[config.mk]
export PLATFORM = ihp-sg13g2
export DESIGN_NAME = phase_timer
export DESIGN_NICKNAME = d
export VERILOG_FILES = /design/src/rtl/phase_timer.sv
export SDC_FILE = /design/constraint.sdc
export NUM_CORES = 1
export LEC_CHECK = 0
export BUFFER_PORTS_ARGS = -buffer_cell sg13g2_buf_4
export CORE_MARGIN = 20
export CORE_UTILIZATION = 40
export DETAILED_ROUTE_END_ITERATION = 8
export SYNTH_ARGS = -nofsm -noshare
export SYNTH_HDL_FRONTEND = slang
export SYNTH_SLANG_ARGS = --single-unit
export TNS_END_PERCENT = 50
[constraint.sdc]
create_clock -name clk -period 2.5 [get_ports clk]
set_input_delay 0.125 -clock clk [delete_from_list [all_inputs] [get_ports clk]]
set_output_delay 0.125 -clock clk [all_outputs]
set_load 0.005 [all_outputs]
[src/rtl/phase_timer.sv]
// -----------------------------------------------------------------------------
// phase_timer
//   Countdown timer for one signal phase. A load starts (or restarts) a phase
//   of loadTime seconds; a prescaler divides clk down to one-second ticks and
//   timeLeft counts down on each tick. hold freezes the countdown, and
//   phaseDone pulses for one cycle when the phase expires.
//
//   Optional feature: define PHASE_TIMER_EXTEND_EN to let extend add
//   EXTEND_SEC seconds (saturating at 127) to a running or held phase.
//   Without the macro the extend port is present but has no effect.
//
// Parameters
//   CLK_PER_SEC : clock cycles per one-second tick (1..2^24)
//   EXTEND_SEC  : seconds added per extend pulse (1..127)
//
// Ports
//   clk       in   1  rising-edge clock
//   resetN    in   1  asynchronous active-low reset
//   loadTime  in   7  phase duration in seconds
//   load      in   1  start/restart the phase with loadTime
//   hold      in   1  freeze the countdown while high
//   extend    in   1  add EXTEND_SEC to the running phase (macro build only)
//   timeLeft  out  7  seconds remaining (register)
//   busy      out  1  high while the phase is running or held (register)
//   phaseDone out  1  one-cycle expiry pulse (register)
// -----------------------------------------------------------------------------
module phase_timer #(
  parameter int unsigned CLK_PER_SEC = 10,
  parameter int unsigned EXTEND_SEC  = 5
) (
  input  logic       clk,
  input  logic       resetN,
  input  logic [6:0] loadTime,
  input  logic       load,
  input  logic       hold,
  input  logic       extend,
  output logic [6:0] timeLeft,
  output logic       busy,
  output logic       phaseDone
);

  // Prescaler wide enough to hold CLK_PER_SEC-1; at least one bit.
  localparam int unsigned PW = (CLK_PER_SEC > 1) ? $clog2(CLK_PER_SEC) : 1;

  typedef enum logic [1:0] {
    IDLE = 2'd0,
    RUN  = 2'd1,
    HOLD = 2'd2,
    DONE = 2'd3
  } state_t;

  state_t          state_q, state_d;
  logic [6:0]      time_q, time_d;
  logic [PW-1:0]   presc_q, presc_d;
  logic            busy_q, busy_d;
  logic            done_q, done_d;

  logic            wrap_s;
  logic            dec_s;
  logic [6:0]      base_s;
  logic            expire_s;

`ifdef PHASE_TIMER_EXTEND_EN
  // Add EXTEND_SEC seconds, clamping at the 7-bit maximum.
  function automatic logic [6:0] sat_add_f(input logic [6:0] a);
    logic [7:0] s;
    s = {1'b0, a} + 8'(EXTEND_SEC);
    if (s > 8'd127) begin
      return 7'd127;
    end else begin
      return s[6:0];
    end
  endfunction
`else
  // Extend is a no-op in this build; keep its inputs visibly consumed.
  logic unused_extend_s;
  assign unused_extend_s = ^{extend, 8'(EXTEND_SEC)};
`endif

  assign wrap_s = (presc_q == PW'(CLK_PER_SEC - 1));

  // Next-state logic: load first, then countdown/hold/extend while active.
  always_comb begin
    state_d  = state_q;
    time_d   = time_q;
    presc_d  = presc_q;
    dec_s    = 1'b0;
    base_s   = time_q;
    expire_s = 1'b0;

    if (load) begin
      presc_d = '0;
      if (loadTime != 7'd0) begin
        state_d = RUN;
        time_d  = loadTime;
      end else begin
        state_d = DONE;
        time_d  = 7'd0;
      end
    end else begin
      case (state_q)
        RUN, HOLD: begin
          // Counting depends only on hold, so a phase held for N cycles
          // expires exactly N cycles late.
          if (!hold) begin
            if (wrap_s) begin
              presc_d = '0;
              dec_s   = 1'b1;
            end else begin
              presc_d = presc_q + PW'(1);
            end
          end else begin
            presc_d = presc_q;
          end

          if (dec_s) begin
            base_s = time_q - 7'd1;
          end else begin
            base_s = time_q;
          end

`ifdef PHASE_TIMER_EXTEND_EN
          // An extend landing on the final decrement revives the phase.
          if (extend) begin
            time_d   = sat_add_f(base_s);
            expire_s = 1'b0;
          end else begin
            time_d   = base_s;
            expire_s = dec_s && (time_q == 7'd1);
          end
`else
          time_d   = base_s;
          expire_s = dec_s && (time_q == 7'd1);
`endif

          if (expire_s) begin
            state_d = DONE;
          end else if (hold) begin
            state_d = HOLD;
          end else begin
            state_d = RUN;
          end
        end
        DONE: begin
          state_d = IDLE;
        end
        IDLE: begin
          state_d = IDLE;
        end
        default: begin
          state_d = IDLE;
          time_d  = 7'd0;
          presc_d = '0;
        end
      endcase
    end

    busy_d = (state_d == RUN) || (state_d == HOLD);
    done_d = (state_d == DONE);
  end

  // State, counters and registered outputs; reset clears everything at once.
  always_ff @(posedge clk or negedge resetN) begin
    if (!resetN) begin
      state_q <= IDLE;
      time_q  <= 7'd0;
      presc_q <= '0;
      busy_q  <= 1'b0;
      done_q  <= 1'b0;
    end else begin
      state_q <= state_d;
      time_q  <= time_d;
      presc_q <= presc_d;
      busy_q  <= busy_d;
      done_q  <= done_d;
    end
  end

  assign timeLeft  = time_q;
  assign busy      = busy_q;
  assign phaseDone = done_q;

endmodule

[ihp-sg13g2_excerpts/config.mk]
# Excerpt of ihp-sg13g2/config.mk
# The design's config.mk overrides what is set with ?=.
export DONT_USE_CELLS += \
sg13g2_lgcp_1 \
sg13g2_sighold \
sg13g2_slgcp_1 \
sg13g2_dfrbp_2
export CORE_MARGIN ?= 17.5
export PLACE_DENSITY ?= 0.65
export MIN_ROUTING_LAYER    ?= Metal2
export MAX_ROUTING_LAYER    ?= Metal5
[ihp-sg13g2_excerpts/tech.lef]
# Excerpt of ihp-sg13g2/lef/sg13g2_tech.lef
LAYER Metal2
  TYPE ROUTING ;
  DIRECTION VERTICAL ;
  PITCH 0.48 ;
  WIDTH 0.20 ;
END Metal2
LAYER Metal3
  TYPE ROUTING ;
  DIRECTION HORIZONTAL ;
  PITCH 0.42 ;
  WIDTH 0.20 ;
END Metal3
LAYER Metal4
  TYPE ROUTING ;
  DIRECTION VERTICAL ;
  PITCH 0.48 ;
  WIDTH 0.20 ;
END Metal4
LAYER Metal5
  TYPE ROUTING ;
  DIRECTION HORIZONTAL ;
  PITCH 0.42 ;
  WIDTH 0.20 ;
END Metal5
# Excerpt of ihp-sg13g2/lef/sg13g2_stdcell.lef
SITE CoreSite
  CLASS CORE ;
  SIZE 0.48 BY 3.78 ;
END CoreSite
[ihp-sg13g2_excerpts/setRC.tcl]
# Excerpt of ihp-sg13g2/setRC.tcl
# Resistance in kohm and capacitance in pF, per um of wire. Final timing uses extracted values instead.
set_layer_rc -layer Metal2 -resistance 2.53519E-03 -capacitance 1.69121E-04
set_layer_rc -layer Metal3 -resistance 1.54329E-03 -capacitance 1.82832E-04
set_layer_rc -layer Metal4 -resistance 6.31424E-04 -capacitance 1.66454E-04
set_layer_rc -layer Metal5 -resistance 6.84051E-04 -capacitance 8.57431E-05
set_wire_rc -signal -resistance 2.07259E-03 -capacitance 1.73072E-04
set_wire_rc -clock -resistance 2.48603E-03 -capacitance 1.44812E-04
[ihp-sg13g2_excerpts/cells.lib]
/* Excerpt of the cell library that the flow read, with its values unchanged. It holds, for a
   selection of cell families, the type with the most instances after synthesis (run 1). It also
   covers part of the worst setup path after synthesis (run 1). Delay tables are given for some arcs
   of that path. The other tables are samples, cut to their first index points. Everything else is
   left out. */
/* ihp-sg13g2/lib/sg13g2_stdcell_typ_1p20V_25C.lib */
library (sg13g2_stdcell_typ_1p20V_25C) {
  delay_model : table_lookup;
  capacitive_load_unit (1,pf);
  leakage_power_unit : "1pW";
  time_unit : "1ns";
  voltage_unit : "1V";
  nom_temperature : 25;
  nom_voltage : 1.2;
  operating_conditions (sg13g2_stdcell_typ_1p20V_25C) {
    process : 1;
    temperature : 25;
    voltage : 1.2;
  }
  power_lut_template (POWER_7x7ds1) {
    variable_1 : input_transition_time;
    variable_2 : total_output_net_capacitance;
  }
  lu_table_template (TIMING_DELAY_7x7ds1) {
    variable_1 : input_net_transition;
    variable_2 : total_output_net_capacitance;
  }
  power_lut_template (passive_POWER_7x1ds1) {
    variable_1 : input_transition_time;
  }
  cell (sg13g2_dfrbpq_1) {
    area : 48.9888;
    cell_leakage_power : 510.516;
    pin (Q) {
      direction : "output";
      function : "IQ";
      timing () {
        related_pin : "CLK";
        timing_sense : non_unate;
        timing_type : rising_edge;
        cell_rise (TIMING_DELAY_7x7ds1) {
          index_1 ("0.0186, 0.0966, 0.174, 0.3294, 0.6408, 1.263, 2.5074");
          index_2 ("0.001, 0.0234, 0.039, 0.0648, 0.108, 0.18, 0.3");
          values ( \
            "0.156312, 0.221556, 0.264872, 0.336742, 0.456284, 0.655461, 0.98727", \
            "0.193883, 0.259702, 0.303134, 0.374646, 0.494267, 0.693571, 1.02603", \
            "0.219552, 0.28525, 0.328671, 0.400172, 0.519756, 0.718981, 1.05283", \
            "0.258003, 0.323679, 0.367198, 0.438686, 0.558207, 0.75734, 1.0894", \
            "0.313349, 0.378983, 0.422406, 0.494019, 0.613563, 0.812697, 1.14462", \
            "0.389671, 0.455303, 0.498808, 0.570266, 0.689911, 0.889149, 1.22102", \
            "0.492522, 0.55849, 0.601935, 0.673454, 0.793027, 0.992345, 1.32417" \
          );
        }
      }
    }
    pin (CLK) {
      direction : "input";
      capacitance : 0.00276968;
      internal_power () {
        rise_power (passive_POWER_7x1ds1) {
          index_1 ("0.0186, 0.0966");
          values ( \
            "0.0110468, 0.0106605" \
          );
        }
      }
    }
    pin (D) {
      direction : "input";
      capacitance : 0.00141962;
    }
    pin (RESET_B) {
      direction : "input";
      capacitance : 0.00508666;
    }
    ff (IQ,IQN) {
      clear : "RESET_B'";
      clocked_on : "CLK";
      next_state : "D";
    }
  }
  cell (sg13g2_nand2_1) {
    area : 7.2576;
    cell_leakage_power : 81.2456;
    pin (Y) {
      direction : "output";
      function : "!(A*B)";
    }
    pin (A) {
      direction : "input";
      capacitance : 0.00288593;
    }
    pin (B) {
      direction : "input";
      capacitance : 0.00297812;
    }
  }
  cell (sg13g2_nand3_1) {
    area : 9.072;
    pin (Y) {
      direction : "output";
      function : "!(A*B*C)";
      timing () {
        related_pin : "A";
        timing_sense : negative_unate;
        timing_type : combinational;
        cell_fall (TIMING_DELAY_7x7ds1) {
          index_1 ("0.0186, 0.0966, 0.174, 0.3294, 0.6408, 1.263, 2.5074");
          index_2 ("0.001, 0.0234, 0.039, 0.0648, 0.108, 0.18, 0.3");
          values ( \
            "0.0439296, 0.180243, 0.273306, 0.426913, 0.684112, 1.11264, 1.82685", \
            "0.0694206, 0.217081, 0.310674, 0.464647, 0.722055, 1.15111, 1.86538", \
            "0.0856332, 0.252329, 0.347774, 0.502035, 0.759518, 1.18809, 1.90242", \
            "0.108146, 0.311207, 0.416124, 0.575859, 0.834069, 1.2623, 1.97746", \
            "0.140848, 0.401689, 0.527262, 0.708536, 0.98259, 1.41476, 2.12781", \
            "0.187646, 0.531913, 0.692326, 0.915855, 1.23504, 1.70455, 2.43509", \
            "0.254861, 0.712685, 0.926169, 1.21319, 1.61689, 2.17871, 2.99382" \
          );
        }
      }
    }
    pin (A) {
      direction : "input";
      capacitance : 0.00287977;
    }
    pin (B) {
      direction : "input";
      capacitance : 0.00300949;
    }
    pin (C) {
      direction : "input";
      capacitance : 0.00297917;
    }
  }
  cell (sg13g2_o21ai_1) {
    area : 9.072;
    cell_leakage_power : 126.64;
    pin (Y) {
      direction : "output";
      function : "!((A1+A2)*B1)";
      internal_power () {
        related_pin : "B1";
        rise_power (POWER_7x7ds1) {
          index_1 ("0.0186, 0.0966");
          index_2 ("0.001, 0.0234, 0.039");
          values ( \
            "0.00172614, 0.00224959, 0.00224182", \
            "0.00156982, 0.00200902, 0.00204874" \
          );
        }
      }
    }
    pin (A1) {
      direction : "input";
      capacitance : 0.00337155;
    }
    pin (A2) {
      direction : "input";
      capacitance : 0.0033406;
    }
    pin (B1) {
      direction : "input";
      capacitance : 0.00320963;
    }
  }
  cell (sg13g2_or4_1) {
    area : 14.5152;
    pin (X) {
      direction : "output";
      function : "(A+B+C+D)";
      timing () {
        related_pin : "C";
        timing_sense : positive_unate;
        timing_type : combinational;
        cell_fall (TIMING_DELAY_7x7ds1) {
          index_1 ("0.0186, 0.0966, 0.174, 0.3294, 0.6408, 1.263, 2.5074");
          index_2 ("0.001, 0.0234, 0.039, 0.0648, 0.108, 0.18, 0.3");
          values ( \
            "0.166238, 0.252877, 0.294672, 0.356589, 0.454799, 0.615515, 0.882243", \
            "0.191865, 0.279143, 0.320768, 0.382448, 0.481033, 0.642073, 0.908289", \
            "0.213231, 0.301363, 0.343039, 0.405562, 0.50387, 0.664672, 0.931329", \
            "0.247228, 0.338341, 0.380683, 0.443769, 0.542969, 0.704174, 0.971078", \
            "0.297217, 0.393971, 0.437515, 0.501449, 0.600507, 0.762731, 1.03029", \
            "0.365647, 0.474943, 0.520786, 0.586176, 0.686071, 0.84759, 1.11574", \
            "0.463388, 0.592386, 0.643482, 0.712625, 0.816076, 0.978397, 1.24595" \
          );
        }
      }
    }
    pin (A) {
      direction : "input";
      capacitance : 0.00258785;
    }
    pin (B) {
      direction : "input";
      capacitance : 0.00249715;
    }
    pin (C) {
      direction : "input";
      capacitance : 0.00246439;
    }
    pin (D) {
      direction : "input";
      capacitance : 0.00238229;
    }
  }
}
# Use of the excerpt's cells after synthesis (run 1)
[synth_cell_usage]
columns = ["cell_type", "n", "area_um2"]
rows = [
  ["dfrbpq_1", 15, 734.8],
  ["nand2_1", 12, 87.1],
  ["o21ai_1", 11, 99.8],
  ["nand3_1", 9, 81.6],
  ["or4_1", 6, 87.1],
  ["types not in the excerpt (17)", 50, 488.0],
  ["total", 103, 1578.5],
]

# Slew, load and delay along the worst setup path after synthesis (run 1)
# No wires, ideal clock.
[synth_launch]
kind = "reg2reg"
launch_clk_at_ns = 0.0000
[synth_path_arcs]
columns = ["cell_type", "arc", "edges", "input_slew_ns", "load_cap_pF", "arc_delay_ns"]
rows = [
  ["dfrbpq_1", "CLK -> Q", "rise -> rise", 0.0000, 0.0115, 0.1778],
  ["xor2_1", "A -> X", "rise -> rise", 0.0573, 0.0237, 0.2253],
  ["nand3_1", "A -> Y", "rise -> fall", 0.2216, 0.0114, 0.1750],
  ["or4_1", "C -> X", "fall -> fall", 0.1460, 0.0029, 0.2128],
  ["nand3_1", "C -> Y", "fall -> rise", 0.0427, 0.0014, 0.0420],
]
[synth_capture]
arrival_time_ns = 0.8329
required_time_ns = 2.3809
path_slack_ns = 1.5481

==> impl_metrics.toml, run 1 <==
[clocking]
cts_buffer_depth = 2
clk-insertion-delay-late_ps = 190
htree_num_levels = 2
clk_pin_slew_ps = 50
cts-root-buf = "buf_2"
cts_setup_buffers = 0
cts_resized = 0
cts_tree = "done"
clock-sinks = 15
postCtsHoldBufs = 0
cts_buffers = 5

[timing]
fin_crit_ps = 1170
max_freq_mhz = 854
worst_pin_slew_ps = 326
post-route-period-util_pct = 46.8
tns_ps = 0
hold_slack_ps = 105
slew_violations = 0
slew_headroom_pct = 87.0
rsz0062_at_grt = "false"
finClkSkew_ps = 9.33
drv_fanout = 0
final_hold_viol_count = 0
finalSetupViolations = 0

[placement]
place.detailed.hpwl_um = 2440
portBuffers = 19
routabilityCongestion = 0.507
dpl_cell_area_sq_um = 1880

[final_layout]
utilization_pct = 54.5
diodes = 0
fillers = 211
syn_to_final_growth_pct = 22.1
layout.nets = 144
drive_gt1_share_pct = 18.3
final_area_sq_um = 1930

[floorplanning]
nWellTaps = 0
dieWidth_um = 103
pin_count = 21
die-area_sq_um = 10600
fp-row-count = 15
coreArea_sq_um = 3540
die_h_um = 103
start_util_pct = 44.6

[synthesis]
synthMuxAreaShare_pct = 0
post-synth-top-area-fraction_pct = 46.6
synth_cells = 103
synth_compound_area_share_pct = 10.1
synth_cell_types = 22
synth_comb_area_leader = "simple AND/OR/NAND/NOR gates"
synthesis.area_sq_um = 1580
synth-xor-area-share_pct = 5.52
yosysSeqAreaShare_pct = 46.6
synth_area_leader_cell = "dfrbpq_1"
synth_simple_gate_area_share_pct = 35.5
avgSynthCellArea_sq_um = 15.3
synth_area_leaders = "dfrbpq_1, o21ai_1, nand2_1, or4_1, nand3_1"
yosysWarnings = 1
syn_nets = 115
ys_ff_latch = 15

[power]
totalPowerFinal_uw = 520
cellPowerDensity_nw_per_um2 = 270
vdd_drop_max_mv = 2.37
p_leak_uw = 0.109

[critical_path]
setup.worst_path.start_class = "flip-flop"
critical_path.endpoint_type = "flip-flop"
crit_required_ps = 2570
crit_type = "flip-flop to flip-flop"
worst_ep_arrival_time_ps = 1240
crit_fanout = 8

[flow_run]
drv_cap = 0

[drt]
drt-initial-drc-count = 47
via_count = 797
drtPass1Iterations = 4
drt.antenna.violating_nets = 0
wl_per_cell_um = 23.8
drc = 0
routed_wirelength_um = 3110
via_per_inst = 6.08

[global_route]
grt_max_degree = 9
grt_pass1_vias = 804
grt_first_pass_wirelength_um = 5080
grt-ovfl-total = 0
antenna_found_initial = 0
grt.total_usage_pct = 4.45

[worst_hold_path]
min_path_type = "input port to asynchronous set/reset pin"

[outcome]
status = "finished, final reports clean"
[logic make-up after synthesis]
group | count (synthesis)
AOI/OAI and AO/OA | 17
DFF | 15
and+or+nand+nor | 59
buffers and inverters | 6
xor gates and xnor gates | 6
[worst paths after layout]
check,from,endpoint,slack [ps],depth (start not counted)
max reg2reg,state_q[1],timeLeft[3],1330,4
max,state_q[1],timeLeft[3],1330,4
min in group clk,loadTime[0],timeLeft[0],110,3
min,resetN,timeLeft[4],100,1
max in group asynchronous,resetN,presc_q[0],1840,3
min reg2reg,presc_q[3],presc_q[3],350,2
[sequential cells by signal, indices dropped and copies added, names as in the netlist]
register,flops
timeLeft,7
state_q,2
busy,1
presc_q,4
phaseDone,1
[metal layers]
layer   vias up  wire length [um]  GRT usage (%)
Metal2      349              1630           10.6
Metal5        -                 0              0
Metal1      438                 -              -
Metal4        0                35              0
Metal3       10              1450           7.56
[power breakdown]
group	internal, uW	total, uW	switching [uW]
Clock	40.7	95.1	54.4
Sequential	341	354	13.1
Combinational	36.5	70.3	33.8
Total	418	520	101
[layout make-up]
| type | count | area, sq um | area share (%) |
|---|---|---|---|
| timing repair buffer | 24 | 312 | 16.2 |
| sequential | 15 | 735 | 38.1 |
| clock buffer | 5 | 45.4 | 2.35 |
| inverter | 4 | 21.8 | 1.13 |
| multi-input combinational | 82 | 807 | 41.9 |
| clock inverter | 1 | 5.44 | 0.282 |
[synth_stat cells (all sizes together)]
library cell and instances:
nand4 1, and4 2, a21o 1, inv 4, nand2 12, o21ai 11
dfrbpq 15, nand3b 1, or3 1, nor2 7, nor2b 9, xnor2 4
a22oi 1, xor2 2, nor4 4, nor3 3, or2 1, a21oi 4
or4 6, nand2b 3, buf 2, nand3 9
[worst max-delay path: stages (launching register included)]
cell and delay (ps):
dfrbpq_1 210, xor2_1 310, nand2_1 260, or4_1 230
nand3_1 50
[placed cells by master (no fill, tap or decap), drive strengths merged, types with 4 or more instances in the layout]
cell type / n
nand2: 12
inv: 5
dfrbpq: 15
nor4: 4
xnor2: 4
nor2: 7
nor2b: 9
nand3: 9
buf: 29
o21ai: 11
a21oi: 4
or4: 6
[metrics by stage]
stage / std cells / setup WS [ps]
6_report: 131 / 1330
5_1_grt: 131 / 1250
4_1_cts: 131 / 1340
3_5_place_dp: 125 / 1370
3_3_place_gp: 125 / 1370
2_1_floorplan: 103 / 1550
Power figures use the tool's default switching activity.
==> inputs of run 2 (changes only) <==
==> constraint.sdc (replaced) <==
create_clock -name clk -period 1.1 [get_ports clk]
set_input_delay 0.055 -clock clk [delete_from_list [all_inputs] [get_ports clk]]
set_output_delay 0.055 -clock clk [all_outputs]
set_load 0.005 [all_outputs]
==> run 2 against run 1 <==
Clock power is 130% higher; die area did not move; total power is 130% higher; critical endpoint is now presc_q[1]; setup slack worse by 1200 ps; via count up 2.4%; flip-flop and latch count did not move; global-route usage about the same; cell area is 3.2% higher.
==> impl_metrics.toml, run 2 (synthesis results as in run 1) <==
[outcome]
status = "finished, final reports clean"

[final_layout]
layout.nets = 152
final_cell_mix = "buf_4, dfrbpq_1, nand2_1, o21ai_1, buf_1"
layout_commonest_cell = "buf_4"
syn_to_final_growth_pct = 26.0
largest_reg_flops = 7
diodes = 0
drive_gt1_share_pct = 18.7

[timing]
fin_crit_ps = 999
slew_violations = 0
rsz0062_at_grt = "false"
worst_pin_slew_ps = 198
tns_ps = 0
slew_headroom_pct = 92.1
post-route-period-util_pct = 90.8
max_freq_mhz = 1000
finalSetupViolations = 0
final_hold_viol_count = 0
setup_ws_ps = 101
finClkSkew_ps = 12.9
drv_fanout = 0

[clocking]
cts-root-buf = "buf_2"
cts_buffer_depth = 2
postCtsHoldBufs = 0
cts_tree = "done"
htree_num_levels = 2
clk_pin_slew_ps = 60
cts_buffers = 5
clk-insertion-delay-late_ps = 180
cts_resized = 0
clock-sinks = 15
cts_setup_buffers = 0

[drt]
drt.antenna.violating_nets = 0
drc = 0
drt-initial-drc-count = 64
drtPass1Iterations = 4
wl_per_cell_um = 22.8
via_count = 816
via_per_inst = 5.87
routed_wirelength_um = 3170

[critical_path]
worst_ep_arrival_time_ps = 1050
setup.worst_path.start_class = "flip-flop"
crit_fanout = 5
critical_path.endpoint_type = "flip-flop"
crit_type = "flip-flop to flip-flop"
crit_required_ps = 1150

[floorplanning]
coreArea_sq_um = 3540
nWellTaps = 0
die-area_sq_um = 10600
fp-row-count = 15
dieWidth_um = 103
start_util_pct = 44.6
pin_count = 21
die_h_um = 103

[placement]
pre_cts_ws_ps = 58.6
portBuffers = 19
routabilityCongestion = 0.503
place.detailed.hpwl_um = 2640

[global_route]
antenna_found_initial = 0
grt_pass1_vias = 853
grt_first_pass_wirelength_um = 5100
grt_max_degree = 9
grt-ovfl-total = 0
grt.total_usage_pct = 4.47

[worst_hold_path]
min_path_type = "input port to flip-flop"

[power]
vdd_drop_max_mv = 10.3
cellPowerDensity_nw_per_um2 = 603
p_leak_uw = 0.103

[flow_run]
drv_cap = 0
run 2: cell count changes in the layout (fill, tap and decap cells not counted):
cell	before	now
buf_2	5	7
buf_1	5	11
run 2: metal layers:
| layer | up-vias | wire (um) | GRT usage, % |
|---|---|---|---|
| Metal1 | 452 | - | - |
| Metal2 | 349 | 1690 | 10.9 |
| Metal3 | 15 | 1420 | 7.39 |
| Metal4 | 0 | 60 | 0 |
| Metal5 | - | 0 | 0 |
run 2: cell type report:
class                      instances  area, sq um
sequential                        15          735
clock buffer                       5         45.4
fill                             218         1550
inverter                           4         21.8
timing repair buffer              32          374
clock inverter                     1         5.44
multi-input combinational         82          807
run 2: path summary, 6_finish.rpt:
| path | startpoint | to | slack [ps] | depth (start not counted) |
|---|---|---|---|---|
| max reg2reg | state_q[1] | presc_q[1] | 100 | 6 |
| min | loadTime[0] | timeLeft[0] | 40 | 3 |
| max | state_q[1] | presc_q[1] | 100 | 6 |
| min in group asynchronous | resetN | timeLeft[0] | 50 | 1 |
| max in group asynchronous | resetN | state_q[1] | 780 | 2 |
| min reg2reg | presc_q[3] | presc_q[3] | 350 | 2 |
run 2: metrics by stage:
step           cell area [sq um]  hold WS [ps]  util [%]  power [uW]  std cells
6_report                    1990          42.8      56.2        1200        139
5_1_grt                     1990          31.9      56.2        1240        139
4_1_cts                     1970          42.3      55.7        1200        137
3_5_place_dp                1920           237      54.3         988        131
3_3_place_gp                1920           224      54.3         983        131
2_1_floorplan               1580           152         -         884        103
run 2: report_power, final:
| part | switching, uW | internal, uW |
|---|---|---|
| logic | 86.5 | 94.6 |
| clock network | 124 | 92.6 |
| registers | 25.6 | 775 |
run 2: critical path, stage by stage, from the launching register on:
cell and delay, ps:
dfrbpq_1 200, xor2_1 110, buf_2 110, buf_1 90, nand3_1 130, or3_1 160, a21oi_1 80
==> inputs of run 3 (changes only) <==
--- a/config.mk
+++ b/config.mk
@@ -7,7 +7,7 @@
 export LEC_CHECK = 0
 export BUFFER_PORTS_ARGS = -buffer_cell sg13g2_buf_4
 export CORE_MARGIN = 20
-export CORE_UTILIZATION = 40
+export CORE_UTILIZATION = 25
 export DETAILED_ROUTE_END_ITERATION = 8
 export SYNTH_ARGS = -nofsm -noshare
 export SYNTH_HDL_FRONTEND = slang
==> constraint.sdc (replaced) <==
create_clock -name clk -period 1.15 [get_ports clk]
set_input_delay 0.0575 -clock clk [delete_from_list [all_inputs] [get_ports clk]]
set_output_delay 0.0575 -clock clk [all_outputs]
set_load 0.005 [all_outputs]
==> run 3 against run 2 <==
Clock skew decreased by 7.7 ps; utilization fell by 23 points; die area rose by 35%; flip-flop and latch count did not move; clock power increased by 33%; sequential power shrank 4.0%; highest routed layer unchanged.
==> impl_metrics.toml, run 3 (synthesis results as in run 1) <==
[outcome]
status = "finished, final reports clean"

[power]
p_leak_uw = 0.259
totalPowerFinal_uw = 1220
vdd_drop_max_mv = 4.45
cellPowerDensity_nw_per_um2 = 615

[drt]
wl_per_cell_um = 25.1
via_per_inst = 6.23
routed_wirelength_um = 3380
metal2_length_um = 1680
drc = 0
route.metal4.wl_um = 13
drt.antenna.violating_nets = 0
drtPass1Iterations = 4
metal3RoutedLength_um = 1690
drt-initial-drc-count = 31
via_count = 841

[critical_path]
crit_type = "flip-flop to flip-flop"
setup.worst_path.start_class = "flip-flop"
worst_ep_arrival_time_ps = 1120
crit_required_ps = 1210
crit_fanout = 5
critical_path.endpoint_type = "flip-flop"

[floorplanning]
dieWidth_um = 119
coreArea_sq_um = 5990
die_h_um = 119
pin_count = 21
nWellTaps = 0
start_util_pct = 26.4
fp-row-count = 20
die-area_sq_um = 14300

[final_layout]
final_cell_mix = "buf_4, dfrbpq_1, nand2_1, o21ai_1"
layout_commonest_cell = "buf_4"
register_area_sq_um = 735
drive_gt1_share_pct = 18.5
syn_to_final_growth_pct = 26.1
diodes = 0
layout.nets = 148
fillers = 402
multi_input_area_sq_um = 807
largest_reg_flops = 7

[timing]
slew_violations = 0
post-route-period-util_pct = 91.6
drv_fanout = 0
finClkSkew_ps = 5.22
rsz0062_at_grt = "false"
fin_crit_ps = 1050
max_freq_mhz = 949
setup_ws_ps = 96.7
slew_headroom_pct = 90.5
hold_slack_ps = 55.0
finalSetupViolations = 0
final_hold_viol_count = 0
tns_ps = 0
worst_pin_slew_ps = 238

[placement]
routabilityCongestion = 0.551
place.detailed.hpwl_um = 2630
portBuffers = 19
pre_cts_ws_ps = 95.7

[clocking]
cts_buffers = 5
clk_pin_slew_ps = 30
clock-sinks = 15
clk-insertion-delay-late_ps = 180
cts-root-buf = "buf_4"
cts_buffer_depth = 2
htree_num_levels = 2
cts_tree = "done"

[global_route]
grt.total_usage_pct = 3.54
grt_first_pass_wirelength_um = 5520
grt_max_degree = 9
grt_pass1_vias = 897
antenna_found_initial = 0
grt-ovfl-total = 0

[flow_run]
drv_cap = 0

[worst_hold_path]
min_path_type = "input port to flip-flop"
-- run 3: layout make-up --
type,instances,area share (%)
timing repair buffer,28,17.5
inverter,4,1.09
multi-input combinational,82,40.6
sequential,15,36.9
clock buffer,5,3.65
clock inverter,1,0.273
-- run 3: stage by stage --
stage | util [%] | instance area [sq um] | cells
3_3_place_gp | 31.7 | 1900 | 128
2_1_floorplan | - | 1580 | 103
6_report | 33.2 | 1990 | 135
3_5_place_dp | 31.7 | 1900 | 128
5_1_grt | 33.2 | 1990 | 135
4_1_cts | 33.0 | 1980 | 134
-- run 3: final timing paths --
check | cells after the start | end | start | slack [ps]
max in group asynchronous | 2 | presc_q[0] | resetN | 760
min | 3 | timeLeft[0] | loadTime[0] | 50
max reg2reg | 5 | timeLeft[5] | presc_q[3] | 100
min in group asynchronous | 1 | timeLeft[1] | resetN | 90
max | 5 | timeLeft[5] | presc_q[3] | 100
min reg2reg | 2 | presc_q[3] | presc_q[3] | 350
-- run 3: critical path, cell delays in order, from the launching register on --
cell and delay [ps]:
dfrbpq_1 210, nor2b_1 250, nand3_1 130, buf_4 110, or4_1 180, nand3_1 50
-- run 3: repair_timing --
action,4_1_cts,5_1_grt
hold buffers,0,0
resized for setup,0,0
endpoints found under the setup margin,0,2
setup buffers,0,1
endpoints found under the hold margin,0,0
-- run 3: power by group --
part | switching, uW | internal [uW] | total, uW
logic | 83.7 | 84.7 | 168
clock network | 126 | 162 | 288
registers | 24.0 | 744 | 768
total | 234 | 990 | 1220
-- run 3: routing by layer --
metal	GRT usage (%)	up-vias	part of all wire [%]
Metal1	-	442	-
Metal2	7.97	391	50
Metal3	6.38	8	50
Metal4	0	0	0.38
Metal5	0	-	0
